File: src/rtl/pc_seq_pkg.sv
// Shared types and constants for the program-counter sequencer.
// Holds the sequencer state encoding and the jump_cond opcodes decoded by the next-PC logic.
package pc_seq_pkg;

    typedef enum logic [1:0] {
        ST_IDLE  = 2'd0,
        ST_FETCH = 2'd1,
        ST_EXEC  = 2'd2,
        ST_ERR   = 2'd3
    } seq_state_t;

    localparam logic [3:0] COND_JEQ  = 4'b0001;
    localparam logic [3:0] COND_JNE  = 4'b0010;
    localparam logic [3:0] COND_CALL = 4'b0011;
    localparam logic [3:0] COND_RET  = 4'b0100;
    localparam logic [3:0] COND_JMP  = 4'b1111;

    // True when a plain (non-stack) transfer loads target_addr; unknown codes fall through to pc+1.
    function automatic logic branch_taken(input logic [3:0] cond, input logic zero);
        logic taken;
        taken = 1'b0;
        case (cond)
            COND_JMP: taken = 1'b1;
            COND_JEQ: taken = zero;
            COND_JNE: taken = ~zero;
            default:  taken = 1'b0;
        endcase
        return taken;
    endfunction

endpackage

File: src/rtl/pc_sequencer_ret_stack.sv
// Return-address LIFO for CALL/RET. Only the occupancy count is reset; entry contents persist.
// The top-of-stack word is read combinationally so a RET can load it into the PC in the same cycle.
module ret_stack #(
    parameter int ADDR_W = 8,
    parameter int DEPTH  = 4
) (
    input  logic              clk,
    input  logic              srst,
    input  logic              push_i,
    input  logic              pop_i,
    input  logic [ADDR_W-1:0] din_i,
    output logic [ADDR_W-1:0] dout_o,
    output logic              full_o,
    output logic              empty_o
);

    localparam int IDX_W = $clog2(DEPTH);
    localparam int CNT_W = IDX_W + 1;

    logic [CNT_W-1:0]  count_q;
    logic [CNT_W-1:0]  count_d;
    logic [ADDR_W-1:0] mem_q [DEPTH];
    logic [IDX_W-1:0]  wr_idx;
    logic [IDX_W-1:0]  rd_idx;

    assign wr_idx  = count_q[IDX_W-1:0];
    assign rd_idx  = wr_idx - IDX_W'(1);
    assign full_o  = (count_q == CNT_W'(DEPTH));
    assign empty_o = (count_q == '0);
    assign dout_o  = mem_q[rd_idx];

    always_comb begin
        count_d = count_q;
        if (push_i && !full_o) begin
            count_d = count_q + CNT_W'(1);
        end else if (pop_i && !empty_o) begin
            count_d = count_q - CNT_W'(1);
        end
    end

    always_ff @(posedge clk) begin
        if (srst) begin
            count_q <= '0;
        end else begin
            count_q <= count_d;
        end
    end

    always_ff @(posedge clk) begin
        if (push_i && !full_o) begin
            mem_q[wr_idx] <= din_i;
        end
    end

endmodule

File: src/rtl/pc_sequencer.sv
// Fetch/execute sequencer owning the 8-bit CPU program counter.
// Fetches over a req/ack handshake, waits for exec_done, then resolves the next PC.
module pc_sequencer
    import pc_seq_pkg::*;
#(
    parameter int ADDR_W    = 8,
    parameter int INSTR_W   = 16,
    parameter int RAS_DEPTH = 4
) (
    input  logic               clk,
    input  logic               reset,
    output logic               imem_req,
    output logic [ADDR_W-1:0]  imem_addr,
    input  logic               imem_ack,
    input  logic [INSTR_W-1:0] imem_rdata,
    output logic [INSTR_W-1:0] instr,
    output logic               instr_valid,
    input  logic               exec_done,
    input  logic               is_jump,
    input  logic [3:0]         jump_cond,
    input  logic [ADDR_W-1:0]  target_addr,
    input  logic               flag_z,
    output logic [ADDR_W-1:0]  pc,
    output logic               err_overflow,
    output logic               err_underflow
);

    seq_state_t         state_q;
    seq_state_t         state_d;
    logic [ADDR_W-1:0]  pc_q;
    logic [ADDR_W-1:0]  pc_d;
    logic [INSTR_W-1:0] instr_q;
    logic [INSTR_W-1:0] instr_d;
    logic               ovf_q;
    logic               ovf_d;
    logic               unf_q;
    logic               unf_d;

    logic               stk_push;
    logic               stk_pop;
    logic               stk_full;
    logic               stk_empty;
    logic [ADDR_W-1:0]  stk_dout;
    logic [ADDR_W-1:0]  pc_inc;

    // Natural wrap: 0xFF + 1 = 0x00, also used as the pushed return address.
    assign pc_inc = pc_q + ADDR_W'(1);

    ret_stack #(
        .ADDR_W (ADDR_W),
        .DEPTH  (RAS_DEPTH)
    ) u_ret_stack (
        .clk     (clk),
        .srst    (reset),
        .push_i  (stk_push),
        .pop_i   (stk_pop),
        .din_i   (pc_inc),
        .dout_o  (stk_dout),
        .full_o  (stk_full),
        .empty_o (stk_empty)
    );

    always_comb begin
        state_d  = state_q;
        pc_d     = pc_q;
        instr_d  = instr_q;
        ovf_d    = ovf_q;
        unf_d    = unf_q;
        stk_push = 1'b0;
        stk_pop  = 1'b0;
        case (state_q)
            ST_IDLE: begin
                state_d = ST_FETCH;
            end
            ST_FETCH: begin
                if (imem_ack) begin
                    instr_d = imem_rdata;
                    state_d = ST_EXEC;
                end
            end
            ST_EXEC: begin
                if (exec_done) begin
                    state_d = ST_FETCH;
                    pc_d    = pc_inc;
                    if (is_jump) begin
                        case (jump_cond)
                            COND_CALL: begin
                                if (stk_full) begin
                                    ovf_d   = 1'b1;
                                    state_d = ST_ERR;
                                    pc_d    = pc_q;
                                end else begin
                                    stk_push = 1'b1;
                                    pc_d     = target_addr;
                                end
                            end
                            COND_RET: begin
                                if (stk_empty) begin
                                    unf_d   = 1'b1;
                                    state_d = ST_ERR;
                                    pc_d    = pc_q;
                                end else begin
                                    stk_pop = 1'b1;
                                    pc_d    = stk_dout;
                                end
                            end
                            default: begin
                                if (branch_taken(jump_cond, flag_z)) begin
                                    pc_d = target_addr;
                                end
                            end
                        endcase
                    end
                end
            end
            ST_ERR: begin
                state_d = ST_ERR;
            end
            default: begin
                state_d = ST_IDLE;
            end
        endcase
    end

    always_ff @(posedge clk) begin
        if (reset) begin
            state_q <= ST_IDLE;
            pc_q    <= '0;
            instr_q <= '0;
            ovf_q   <= 1'b0;
            unf_q   <= 1'b0;
        end else begin
            state_q <= state_d;
            pc_q    <= pc_d;
            instr_q <= instr_d;
            ovf_q   <= ovf_d;
            unf_q   <= unf_d;
        end
    end

    assign imem_req      = (state_q == ST_FETCH);
    assign imem_addr     = pc_q;
    assign instr         = instr_q;
    assign instr_valid   = (state_q == ST_EXEC);
    assign pc            = pc_q;
    assign err_overflow  = ovf_q;
    assign err_underflow = unf_q;

`ifdef SIMULATION
    always_ff @(posedge clk) begin
        if (!reset) begin
            if (state_q == ST_EXEC && exec_done && state_d == ST_FETCH) begin
                $display("pc_sequencer: pc %h -> %h", pc_q, pc_d);
            end
            if (ovf_d && !ovf_q) begin
                $display("pc_sequencer: stack overflow on CALL at pc %h", pc_q);
            end
            if (unf_d && !unf_q) begin
                $display("pc_sequencer: stack underflow on RET at pc %h", pc_q);
            end
        end
    end
`endif

endmodule

File: config.mk
export PLATFORM = asap7
export DESIGN_NAME = pc_sequencer
export DESIGN_NICKNAME = d
export VERILOG_FILES = /design/src/rtl/pc_seq_pkg.sv /design/src/rtl/pc_sequencer_ret_stack.sv /design/src/rtl/pc_sequencer.sv
export SDC_FILE = /design/constraint.sdc
export NUM_CORES = 1
export LEC_CHECK = 0
export ABC_AREA = 1
export BUFFER_PORTS_ARGS = -buffer_cell BUFx2_ASAP7_75t_R
export CORE_AREA = 1 1 13.2 13.4
export CORNER = TC
export CTS_CLUSTER_SIZE = 20
export DETAILED_ROUTE_END_ITERATION = 8
export DIE_AREA = 0 0 14.2 14.4
export SLEW_MARGIN = 10
export SYNTH_ARGS = -nofsm -noshare
export SYNTH_HDL_FRONTEND = slang
export SYNTH_SLANG_ARGS = --single-unit
File: constraint.sdc
# times in ps, capacitances in fF
create_clock -name clk -period 250 [get_ports clk]
set_input_delay 12.5 -clock clk [delete_from_list [all_inputs] [get_ports clk]]
set_output_delay 12.5 -clock clk [all_outputs]
set_load 0.5 [all_outputs]
== Word-level counts from Yosys, hierarchy flattened ==
Memories as Yosys holds them, arrays and structs flattened.
Cells that the tools add are included.

* Logic and storage cells: 69
* RAM bits: 32
* Input port bits: 34
* Bits in registers: 31
* Memories: 1
* Output and inout port bits: 36

{| class="wikitable"
|+ Memories
! name !! words !! bits a word !! read ports !! clocked after Yosys merged registers in !! wr ports !! RTL line !! RTL
|-
| u_ret_stack.mem_q || 4 || 8 || 1 || 0 || 1 || pc_sequencer_ret_stack.sv:22 || <nowiki>logic [ADDR_W-1:0] mem_q [DEPTH];</nowiki>
|}

* Mux-type cells: 31
* Add/subtract/negate cells: 4
* Bitwise logic cells: 1
* Reduce and logical (&&, ||, !) cells: 13
* Equality and inequality tests: 13

{| class="wikitable"
|+ Operators with widths
! cell !! count
|-
| 8-bit two-way mux || 4
|-
| 1-bit two-way mux || 16
|-
| 8-bit case mux with 2 select lines || 1
|-
| 2-bit two-way mux || 5
|-
| 5-bit AND reduction || 2
|-
| 8-bit by 1-bit adder with 8-bit output, second input constant || 1
|-
| 4-bit by 2-bit equality test with 1-bit output, second input constant || 2
|-
| 2-bit case mux with 4 select lines || 1
|-
| 3-bit two-way mux || 2
|-
| 3-bit inequality test, second input constant || 2
|-
| 2-bit equality test, second input constant || 2
|-
| 4-bit by 1-bit equality test with 1-bit output, second input constant || 1
|-
| 4-bit by 3-bit equality test with 1-bit output, second input constant || 1
|-
| 4-bit equality test, second input constant || 1
|-
| 2-bit by 1-bit inequality test with 1-bit output, second input constant || 2
|-
| 2-bit case mux with 2 select lines || 1
|-
| 2-bit AND reduction || 2
|-
| 4-bit AND reduction || 1
|-
| 3-bit by 1-bit adder with 3-bit output, second input constant || 1
|-
| 3-bit equality test, second input constant || 1
|-
| 3-bit logical NOT || 1
|-
| 1-bit case mux with 3 select lines || 1
|-
| 3-bit by 1-bit subtractor with 3-bit output, second input constant || 1
|-
| 2-bit by 1-bit equality test with 1-bit output, second input constant || 1
|-
| other kinds (7) || 9
|}

== Logic depth before layout (Yosys ltp) ==
Gate-level depths: netlist of the first run.

* Depth after elaboration: 9
* Gate-level depth with buffers: 10
* Depth with buffers taken out: 8

== Cells and area by module ==
From an unflattened synthesis of the first run, not the netlist that was laid out.

* Cell total of the unflattened synthesis: 422
* Area total of the unflattened synthesis: 52.153 µm²

{| class="wikitable"
|+ Modules (own cells, without submodules)
! module !! seq. area each (µm²) !! times used !! cells an instance !! area an instance (µm²)
|-
| pc_sequencer || 8.165 || 1 || 237 || 27.235
|-
| ret_stack || 10.206 || 1 || 185 || 24.917
|}

== Least setup slack after synthesis of the first run ==
Ideal clock, no wire load.

* Kind: reg-to-reg
* From: register state_q[1]
* To: memory u_ret_stack.mem_q[1][6]
* Cell stages (with the launch flop): 9
* Setup time: 21.5 ps
* Required time: 228.5 ps
* Arrival time: 241.0 ps
* Buffers on the path: 3
* Clock period less this slack: 262.5 ps
* Slack: -12.5 ps
* Cell sequence: DFFHQNx1 > INVx4 > AND4x1 > BUFx6f > NAND2x2 > OR3x1 > BUFx6f > BUFx12f > OAI21x1

* Longest elaborated chain between the ends: 5

{| class="wikitable"
|+ RTL lines
! what !! RTL line !! RTL
|-
| start, declared || pc_sequencer.sv:28 || <nowiki>seq_state_t state_q;</nowiki>
|-
| start signal, assigned || pc_sequencer.sv:133 || <nowiki>state_q <= state_d;</nowiki>
|-
| 2-bit equality test || pc_sequencer.sv:71 || <nowiki>case (state_q)</nowiki>
|-
| 1-bit two-way mux || pc_sequencer.sv:71 ||
|-
| 1-bit logical AND || pc_sequencer_ret_stack.sv:50 || <nowiki>if (push_i && !full_o) begin</nowiki>
|-
| 1-bit two-way mux || pc_sequencer_ret_stack.sv:50 ||
|-
| 1-bit two-way mux (implied by the code) || pc_sequencer_ret_stack.sv:51 || <nowiki>mem_q[wr_idx] <= din_i;</nowiki>
|-
| end, declared || pc_sequencer_ret_stack.sv:22 ||
|}

Every way passes these cells.

== Final worst setup path of the first run ==
* From: register u_ret_stack.count_q[0]
* To: register pc_q[4], in the netlist imem_addr[4]

* Longest elaborated chain between the ends: 5
* Elaborated cells between the ends (all ways): 10
* Those cells by class: add/sub (1); eq/ne (3); mux (3); reduce/logical (2); memory (1)

{| class="wikitable"
|+ RTL lines
! what !! RTL line !! RTL
|-
| start, declared || pc_sequencer_ret_stack.sv:20 || <nowiki>logic [CNT_W-1:0] count_q;</nowiki>
|-
| start signal, assigned || pc_sequencer_ret_stack.sv:45 || <nowiki>count_q <= count_d;</nowiki>
|-
| 2-bit by 1-bit subtractor with 2-bit output || pc_sequencer_ret_stack.sv:27 || <nowiki>assign rd_idx = wr_idx - IDX_W'(1);</nowiki>
|-
| memory read 4 x 8 bit || n/a ||
|-
| 8-bit two-way mux || pc_sequencer.sv:98 || <nowiki>if (stk_empty) begin</nowiki>
|-
| 8-bit case mux with 2 select lines || pc_sequencer.sv:86 || <nowiki>case (jump_cond)</nowiki>
|-
| 8-bit two-way mux || pc_sequencer.sv:85 || <nowiki>if (is_jump) begin</nowiki>
|-
| end signal, assigned || pc_sequencer.sv:134 || <nowiki>pc_q <= pc_d;</nowiki>
|-
| end, declared || pc_sequencer.sv:30 || <nowiki>logic [ADDR_W-1:0] pc_q;</nowiki>
|}

Several ways; a longest one is shown, not always the timed one. The select of a mux whose other input is x is not followed.
A chain may end at the register's enable or synchronous reset.

==> qor.txt, run 1 <==
RSZ-0062 raised after global routing: true
syn avg cell area: 0.125 µm²
cell family with most CP delay: simple AND/OR/NAND/NOR gates
Worst Path Arrival: 296 ps
Net Switching: 0.153 mW
synth unique cells: 30
DIE HEIGHT: 14.4 µm
vias in the first global route: 3696
Crit path top cell by count: AOI21x1
Max Freq: 4030 MHz
first-pass GRT wire length: 1.72 mm
TritonRoute pass-1 iters: 4
root buffer cell: BUFx4
synth top area cells: DFFHQNx1 36%, OA21x2 11%, NOR2x1 9.4%
slowest CP cell: DFFHQNx1
core area: 148 µm²
worst hold path class: in2reg
crit path launch: u_ret_stack.count_q[0]$_SDFFE_PP0P_
# diodes: 0
clock period minus worst slack: 248 ps
ys async rst share: 0%
register area share after synthesis: 36.1%
HP Start: is_jump
most frequent cells after synthesis: 63 x DFFHQNx1, 61 x INVx1, 56 x OA21x2
Synth Flop Type: DFFHQNx1
Worst EP required: 298 ps
hold slack final: 3.38 ps
R2R depth: 7
Num Clock Sinks: 63
drt first-iter violations: 63
post-route antenna net violation count: 0
WP depth: 7
Max FO, Critical Path: 7
die area: 204 µm²
CTS Buffer Depth: 2
final setup fails: 0
max cap viols: 0
num ports: 70
Worst Setup End Kind: flop
Placed Area: 59.3 µm²
M3 routed WL: 498 µm
Final period util: 99.1%
Reg2Reg Setup Slack: 2 ps
end of the critical path: imem_addr[4]$_SDFFE_PP0P_
Tightest Pin Transition: 97.7 ps
Yosys top cell area share: 36.1%
Worst Clk Skew: 3.01 ps
post-synthesis register bit count: 63
Num CTS Buffers: 9
largest net degree at the start of global routing: 28
vias per inst: 6.05
die width: 14.2 µm
Syn. warnings: 1
top-count cell post-synth: DFFHQNx1
post-synthesis cell count: 408
Layout area overhead: 27.4%
r2r endpoint: imem_addr[4]$_SDFFE_PP0P_
Routed WL: 1.08 mm
Design Power: 0.604 mW
worst-path cell chain: NAND2x2 > NOR2x1 > NAND2x1 > AOI21x1 > NOR2x2 > OAI21x1 > AOI21x1
detailed-placement wirelength estimate: 802 µm
H-tree depth: 3
Clk Latency, worst-skew pair: 61 ps
dpl ws: -8.15 ps
P_leak: 66.8 nW
Worst setup SP type: flop
Hold Fails Final Rpt: 0
port bufs: 69
TritonCTS clock tree: built
worst r2r src: u_ret_stack.count_q[0]$_SDFFE_PP0P_
layout cell share with drive strength beyond 1: 45.9%
M2 wire length: 458 µm
# DRC: 0
synthesized net count: 442
Pwr Density: 9300 nW/µm²
total grt overflow: 0
via count: 3867
Final Instance Area: 64.9 µm²
status: completed
Max-slew headroom: 69.5%
clock transition at the registers of the reported paths: 20 ps
final setup margin: 2.13 ps
Starting Density: 34.5%
register share of total power: 52.4%
internal power: 0.451 mW
leading area contributor after synthesis: DFFHQNx1
Switching Fraction: 25.4%
Nets: 580
Routed M4 length: 73 µm
Peak supply drop: 0.00263 V
FP Rows: 45
Tot GR Track Use: 6.56%
Avg WL per Cell: 1.68 µm
clock power share: 30.8%
CP Buf/Inv Count: 0
fin. max-slew vios: 0
WS Path Type: reg2reg
GP Congestion: 0.559
synthesized area: 51.0 µm²
max incr delay on CP: 69 ps
Comb pwr share: 16.8%
[cell families (layout without fill, tap and decap cells)]
family                    after synthesis  after routing  share of synthesized area (%)
buffers and inverters                  91            230                           10.7
and+or+nand+nor                       101            103                           19.6
DFF                                    63             63                           36.1
AOI/OAI and AO/OA                     146            146                           31.5
xor gates and xnor gates                7              7                           2.20
[power by group through the flow]
stage,clock network (mW),logic [mW],registers [mW]
floorplan,0,0.0583,0.328
global placement,0,0.0870,0.328
detailed placement,0,0.0875,0.328
CTS,0.190,0.0991,0.317
global route,0.200,0.106,0.317
finish,0.186,0.101,0.316
[per-stage QoR]
stage,std cells,util [%],TNS (ps)
after CTS,631,43.3,0
after global routing,639,44.0,-64.9
after floorplan,408,-,-112
final,639,44.0,0
after global placement,573,40.2,-13.6
after detailed placement,573,40.2,-58.2
[worst reg2reg max path: cells and delay by family, from the launching register on]
family | cells | stage delay, ps
simple gates | 4 | 98
flops | 1 | 69
compound gates | 3 | 69
[flip-flops by register name, indices dropped and copies added, names as in the netlist]
register and count:
err_underflow 1, u_ret_stack.mem_q 32, imem_addr 8, state_q 2, u_ret_stack.count_q 3, err_overflow 1
instr 16
[routing by layer]
| layer | vias up | share of wire [%] | GRT usage (%) |
|---|---|---|---|
| M5 | 0 | 4.1 | 2.60 |
| M2 | 2063 | 43 | 15.2 |
| M1 | 1591 | - | - |
| M4 | 55 | 6.8 | 2.10 |
| M3 | 158 | 46 | 12.3 |
| M6 | 0 | 0 | 0 |
| M7 | - | 0 | 0 |
[final cells by class]
type,count,area (µm²)
Tap cell,90,2.62
Sequential cell,63,18.4
Clock inverter,1,0.0729
Clock buffer,13,1.25
Fill cell,777,82.7
Timing Repair Buffer,152,12.2
Multi-Input combinational cell,256,27.5
Inverter,64,2.89
[timing repair]
item / CTS / global route
hold buffers: 43 / 0
gates resized for setup: 1 / 5
setup endpoints to repair: 11 / 36
endpoints found under the hold margin: 28 / 0
pin swaps: 1 / 5
setup buffers: 0 / 7
gates cloned: 1 / 1
[worst min path at each step]
stage,endpoint,slack (ps),cells past startpoint
finish,imem_addr[0]$_SDFFE_PP0P_,3,4
global route,imem_addr[0]$_SDFFE_PP0P_,2,4
CTS,imem_addr[0]$_SDFFE_PP0P_,1,4
detailed placement,instr[13]$_SDFFE_PP0P_,40,2
global placement,instr[14]$_SDFFE_PP0P_,40,2
floorplan,instr[0]$_SDFFE_PP0P_,23,1
[layout by cell type, fill, tap and decap left out, types with 4 or more instances in the layout]
cell type	n
OAI22x1	12
BUFx3	31
DFFHQNx1	63
OAI21x1	28
AOI21x1	24
BUFx4	9
AO21x1	23
NOR3x1	4
OA21x2	56
NOR2x1	55
AND3x1	4
BUFx6f	9
BUFx2	115
XOR2x2	7
NAND2x2	7
NAND2x1	15
NOR2x2	5
AND2x2	4
INVx1	61
Note: power is estimated with default switching activity, not from simulation.
==> run 2: changes to the inputs <==
--- a/config.mk
+++ b/config.mk
@@ -13,4 +13,6 @@
 export DETAILED_ROUTE_END_ITERATION = 8
 export DIE_AREA = 0 0 14.2 14.4
+export GPL_ROUTABILITY_DRIVEN = 1
+export GPL_TIMING_DRIVEN = 0
 export SLEW_MARGIN = 10
 export SYNTH_ARGS = -nofsm -noshare
==> constraint.sdc (replaced) <==
# times in ps, capacitances in fF
create_clock -name clk -period 250 [get_ports clk]
set_input_delay 12.5 -clock clk [delete_from_list [all_inputs] [get_ports clk]]
set_output_delay 12.5 -clock clk [all_outputs]
set_load 2 [all_outputs]
==> qor.txt, run 2 (synthesis gave the netlist of run 1 again) <==
Clk Latency, worst-skew pair: 61 ps (about the same)
Max-slew headroom: 76.9% (+7.5 points)
Layout area overhead: 32.9%
total grt overflow: 0 (unchanged)
failing checks: negative setup slack
drt first-iter violations: 45 (-29%)
Core Util, Final: 45.9% (+1.9 points)
port bufs: 68 (-1.4%)
TritonCTS clock tree: built
vias per inst: 5.95 (-1.7%)
Reg2Reg Setup Slack: -0.4 ps (-2 ps)
max reg flops: 32 (unchanged)
Avg WL per Cell: 1.71 µm (+1.5%)
Tightest Pin Transition: 73.8 ps (-23.9 ps)
H-tree depth: 3 (unchanged)
post-route antenna net violation count: 0 (unchanged)
Peak supply drop: 0.00355 V (+35%)
commonest non-fill, non-tap cell in the layout: BUFx2
root buffer cell: BUFx4
Final period util: 100% (+1.0 points)
clock period minus worst slack: 250 ps (+2.49 ps)
Max FO, Critical Path: 6 (-1)
Worst Setup End Kind: flop
max incr delay on CP: 65 ps (-4 ps)
R2R depth: 9 (+2)
Routed WL: 1.11 mm (+3.5%)
core area: 148 µm² (unchanged)
CTS Buffer Depth: 2 (unchanged)
cell family with most CP delay: simple AND/OR/NAND/NOR gates
Max Freq: 3990 MHz (-1.0%)
# DRC: 0 (unchanged)
slowest CP cell: DFFHQNx1
Tot GR Track Use: 6.90% (+0.34 points)
clock transition at the registers of the reported paths: 21 ps (+2 ps)
HP Start: is_jump
GP Congestion: 0.552 (-1.3%)
die width: 14.2 µm (unchanged)
largest net degree at the start of global routing: 11 (-61%)
Min-Delay Endpoint: imem_addr[0]$_SDFFE_PP0P_
worst-path cell chain: INVx4 > AND4x1 > BUFx6f > NAND2x2 > OR3x1 > BUFx6f > BUFx12f > NAND2x2 > OAI21x1
num ports: 70 (unchanged)
final setup fails: 3 (+3)
dpl cells: 566 (-1.2%)
worst hold path class: in2reg
first-pass GRT wire length: 1.80 mm (+5.0%)
FP Rows: 45 (unchanged)
CP Buf/Inv Count: 4 (+4)
final setup margin: -0.362 ps (-2.49 ps)
RSZ-0062 raised after global routing: true
via count: 3879 (+0.31%)
TritonRoute pass-1 iters: 2 (-2)
most frequent cells in the layout: 125 x BUFx2, 63 x DFFHQNx1, 59 x INVx1
worst hold path cell count: 4 (unchanged)
Worst Clk Skew: 3.43 ps (+0.415 ps)
max cap viols: 0 (unchanged)
die area: 204 µm² (unchanged)
Num Clock Sinks: 63 (unchanged)
Num CTS Buffers: 9 (unchanged)
vias in the first global route: 3798 (+2.8%)
Starting Density: 34.5% (unchanged)
Worst setup SP type: flop
largest register by flop count: u_ret_stack.mem_q
worst r2r src: state_q[1]$_SDFFE_PP0P_
Pwr Density: 10200 nW/µm² (+9.4%)
Design Power: 0.689 mW (+14%)
Nets: 591 (+1.9%)
layout cell share with drive strength beyond 1: 49.1% (+3.2 points)
# diodes: 0 (unchanged)
Worst Path Arrival: 308 ps (+12 ps)
fin. max-slew vios: 0 (unchanged)
Worst EP required: 308 ps (+10 ps)
P_leak: 73.4 nW (+9.8%)
status: finished, violations left
Layout Cells excl Fill: 652 (+2.0%)
r2r endpoint: u_ret_stack.mem_q[1][6]$_DFFE_PP_
WS Path Type: reg2reg
Hold Fails Final Rpt: 0 (unchanged)
setup tns final: -0.759 ps (-0.759 ps)
DIE HEIGHT: 14.4 µm (unchanged)
detailed-placement wirelength estimate: 821 µm (+2.4%)
## run 2: cell types whose count changed in the layout (fill, tap and decap cells not counted), sizes merged
| cell | delta |
|---|---|
| NOR2 | -1 |
| NAND2 | -1 |
| INV | -1 |
| BUF | +16 |
## run 2: through the flow
step | hold slack (ps) | area, µm² | setup WS (ps)
after floorplan | 23.3 | 51.1 | -12.5
after global placement | 38.9 | 58.7 | -25.8
after detailed placement | 39.1 | 58.7 | -27.1
after CTS | 1.59 | 66.6 | -4.64
after global routing | 1.82 | 67.7 | -10.5
final | 2.64 | 67.7 | -0.362
## run 2: worst max path at each step
| stage | to | depth (start not counted) | slack (ps) | startpoint |
|---|---|---|---|---|
| finish | u_ret_stack.mem_q[1][6]$_DFFE_PP_ | 9 | -0.4 | state_q[1]$_SDFFE_PP0P_ |
| global route | u_ret_stack.mem_q[1][6]$_DFFE_PP_ | 9 | -10 | state_q[1]$_SDFFE_PP0P_ |
| CTS | u_ret_stack.mem_q[1][6]$_DFFE_PP_ | 9 | -5 | state_q[1]$_SDFFE_PP0P_ |
| detailed placement | u_ret_stack.mem_q[1][7]$_DFFE_PP_ | 8 | -27 | state_q[1]$_SDFFE_PP0P_ |
| global placement | u_ret_stack.mem_q[1][7]$_DFFE_PP_ | 8 | -26 | state_q[1]$_SDFFE_PP0P_ |
| floorplan | u_ret_stack.mem_q[1][6]$_DFFE_PP_ | 8 | -13 | state_q[1]$_SDFFE_PP0P_ |
## run 2: layout make-up
class | count | area (µm²)
clock buffers | 16 | 2.14
repair buffers | 138 | 11.0
fillers | 746 | 79.9
inverters | 64 | 2.90
multi-input cells | 254 | 27.8
plain buffers | 27 | 2.92
flip-flops and latches | 63 | 18.4
well taps | 90 | 2.62
## run 2: where the power goes
| part | total [mW] | internal, mW | switching [mW] |
|---|---|---|---|
| clock network | 0.267 | 0.160 | 0.108 |
| logic | 0.105 | 0.0536 | 0.0517 |
| registers | 0.316 | 0.311 | 0.00568 |
| total | 0.689 | 0.524 | 0.165 |
## run 2: worst register-to-register path, stage delays in order (launching register included)
cell	delay, ps
DFFHQNx1	65
INVx4	12
AND4x1	31
BUFx6f	20
NAND2x2	16
OR3x1	35
BUFx6f	24
BUFx12f	22
NAND2x2	11
OAI21x1	11
## run 2: per-layer routing
layer | track usage [%] | vias up | share of wire [%] | wire length (µm)
M1 | - | 1612 | - | -
M2 | 16.0 | 2059 | 43 | 476
M3 | 13.4 | 156 | 47 | 529
M4 | 1.78 | 52 | 6.0 | 67
M5 | 2.38 | 0 | 3.7 | 41
M6 | 0 | 0 | 0 | 0
M7 | 0 | - | 0 | 0
## run 2: repair_timing
item,4_1_cts,5_1_grt
gates cloned,2,1
setup buffers,16,8
hold buffers,43,0
endpoints found under the hold margin,28,0
endpoints found under the setup margin,50,34
pin swaps,6,3
resized for setup,19,11
==> run 3: changes to the inputs <==
==> constraint.sdc (replaced) <==
# times in ps, capacitances in fF
create_clock -name clk -period 250 [get_ports clk]
set_input_delay 12.5 -clock clk [delete_from_list [all_inputs] [get_ports clk]]
set_output_delay 12.5 -clock clk [all_outputs]
set_load 5 [all_outputs]
==> qor.txt, run 3 (synthesis gave the netlist of run 1 again) <==
max reg flops: 32 (unchanged)
detailed-placement wirelength estimate: 816 µm (-0.72%)
Worst Setup End Kind: flop
Pwr Density: 9520 nW/µm² (-6.5%)
Core Util, Final: 45.3% (-0.58 points)
drt first-iter violations: 32 (-29%)
num ports: 70 (unchanged)
Num CTS Buffers: 9 (unchanged)
first-pass GRT wire length: 1.78 mm (-1.1%)
worst hold path class: in2reg
Clk Latency, worst-skew pair: 61 ps (about the same)
# DRC: 0 (unchanged)
Nets: 596 (+0.85%)
root buffer cell: BUFx4
commonest non-fill, non-tap cell in the layout: BUFx2
Tot GR Track Use: 6.80% (-0.098 points)
Hold Fails Final Rpt: 0 (unchanged)
Tightest Pin Transition: 76.3 ps (+2.47 ps)
RSZ-0062 raised after global routing: true
hold slack final: 2.95 ps (+0.316 ps)
most frequent cells in the layout: 129 x BUFx2, 63 x DFFHQNx1, 58 x INVx1
Final period util: 98.6% (-1.5 points)
Worst Clk Skew: 3.55 ps (+0.121 ps)
Worst Path Arrival: 295 ps (-13 ps)
status: completed
CTS Buffer Depth: 2 (unchanged)
GP Congestion: 0.537 (-2.7%)
DIE HEIGHT: 14.4 µm (unchanged)
die width: 14.2 µm (unchanged)
Max Freq: 4060 MHz (+1.6%)
Worst setup SP type: flop
post-route antenna net violation count: 0 (unchanged)
max cap viols: 0 (unchanged)
largest net degree at the start of global routing: 11 (unchanged)
port bufs: 68 (unchanged)
final setup fails: 0 (-3)
clock period minus worst slack: 246 ps (-3.86 ps)
P_leak: 71.5 nW (-2.6%)
H-tree depth: 3 (unchanged)
FP Rows: 45 (unchanged)
die area: 204 µm² (unchanged)
Layout area overhead: 31.2%
Starting Density: 34.5% (unchanged)
largest register by flop count: u_ret_stack.mem_q
# diodes: 0 (unchanged)
total grt overflow: 0 (unchanged)
Peak supply drop: 0.00300 V (-16%)
TritonCTS clock tree: built
fin. max-slew vios: 0 (unchanged)
Num Clock Sinks: 63 (unchanged)
WS Path Type: reg2reg
via count: 3865 (-0.36%)
vias per inst: 5.90 (-0.82%)
layout cell share with drive strength beyond 1: 48.8% (-0.26 points)
core area: 148 µm² (unchanged)
Max-slew headroom: 76.2% (-0.77 points)
clock transition at the registers of the reported paths: 20 ps (about the same)
TritonRoute pass-1 iters: 3 (+1)
Routed WL: 1.11 mm (-0.36%)
Max FO, Critical Path: 4 (-2)
Worst EP required: 298 ps (-9 ps)
Avg WL per Cell: 1.69 µm (-0.82%)
vias in the first global route: 3842 (+1.2%)
==> run 3: changes by cell type in the layout (fill, tap and decap cells not counted) <==
cell     previous run  this run
INVx1              59        58
BUFx24              1         0
BUFx3              25        28
AND4x1              1         0
BUFx10              2         1
BUFx2             125       129
NOR2x2             11         6
NOR2x1             48        53
BUFx12f             3         1
INVx3               0         1
AND4x2              0         1
==> run 3: report_power, final <==
group          leakage (nW)  internal, mW  switching (mW)
clock network          1.79         0.104          0.0999
logic                  56.0        0.0543          0.0619
registers              13.7         0.311         0.00556
==> run 3: final timing paths <==
kind	startpoint	endpoint	slack, ps	cells after the start
max	state_q[1]$_SDFFE_PP0P_	u_ret_stack.count_q[0]$_SDFFE_PP0P_	4	7
max reg2reg	state_q[1]$_SDFFE_PP0P_	u_ret_stack.count_q[0]$_SDFFE_PP0P_	4	7
min reg2reg	u_ret_stack.mem_q[1][3]$_DFFE_PP_	u_ret_stack.mem_q[1][3]$_DFFE_PP_	56	1
min	is_jump	imem_addr[0]$_SDFFE_PP0P_	3	4
==> run 3: worst max-delay path: stages (launching register included) <==
cell and delay, ps:
DFFHQNx1 68, INVx4 13, AND4x2 41, BUFx3 29
NAND3x1 17, AND2x4 25, XOR2x2 30, NOR2x2 9
==> run 3: metal layers <==
layer  wire length, µm  vias up  GRT usage, %
M5                  49        0          2.58
M1                   -     1620             -
M4                  64       53          2.04
M3                 525      145          12.9
M2                 470     2047          15.8
M6                   0        0             0
M7                   0        -             0
==> run 3: final cells by class <==
class,count,area [µm²]
repair buffers,144,11.2
plain buffers,26,2.74
inverters,64,2.93
fillers,754,80.7
well taps,90,2.62
multi-input cells,254,27.5
clock buffers,14,1.50
flip-flops and latches,63,18.4
==> run 3: metrics by stage <==
step	setup TNS (ps)	instance area [µm²]	instances	setup WS, ps	total power, mW
2_1_floorplan	-112	51.1	408	-12.5	0.402
5_1_grt	-28.3	66.9	655	-3.22	0.655
4_1_cts	-87.9	64.9	636	-7.48	0.637
3_3_place_gp	-778	58.7	566	-25.9	0.428
3_5_place_dp	-848	58.7	566	-27.7	0.429
6_report	0	66.9	655	3.50	0.636
==> run 3: timing repair <==
item	in CTS	in global routing
hold endpoints to repair	28	0
resized for setup	8	10
setup endpoints to repair	50	46
setup buffers	13	17
cloned	0	3
hold buffers	43	0
pin swaps	6	5
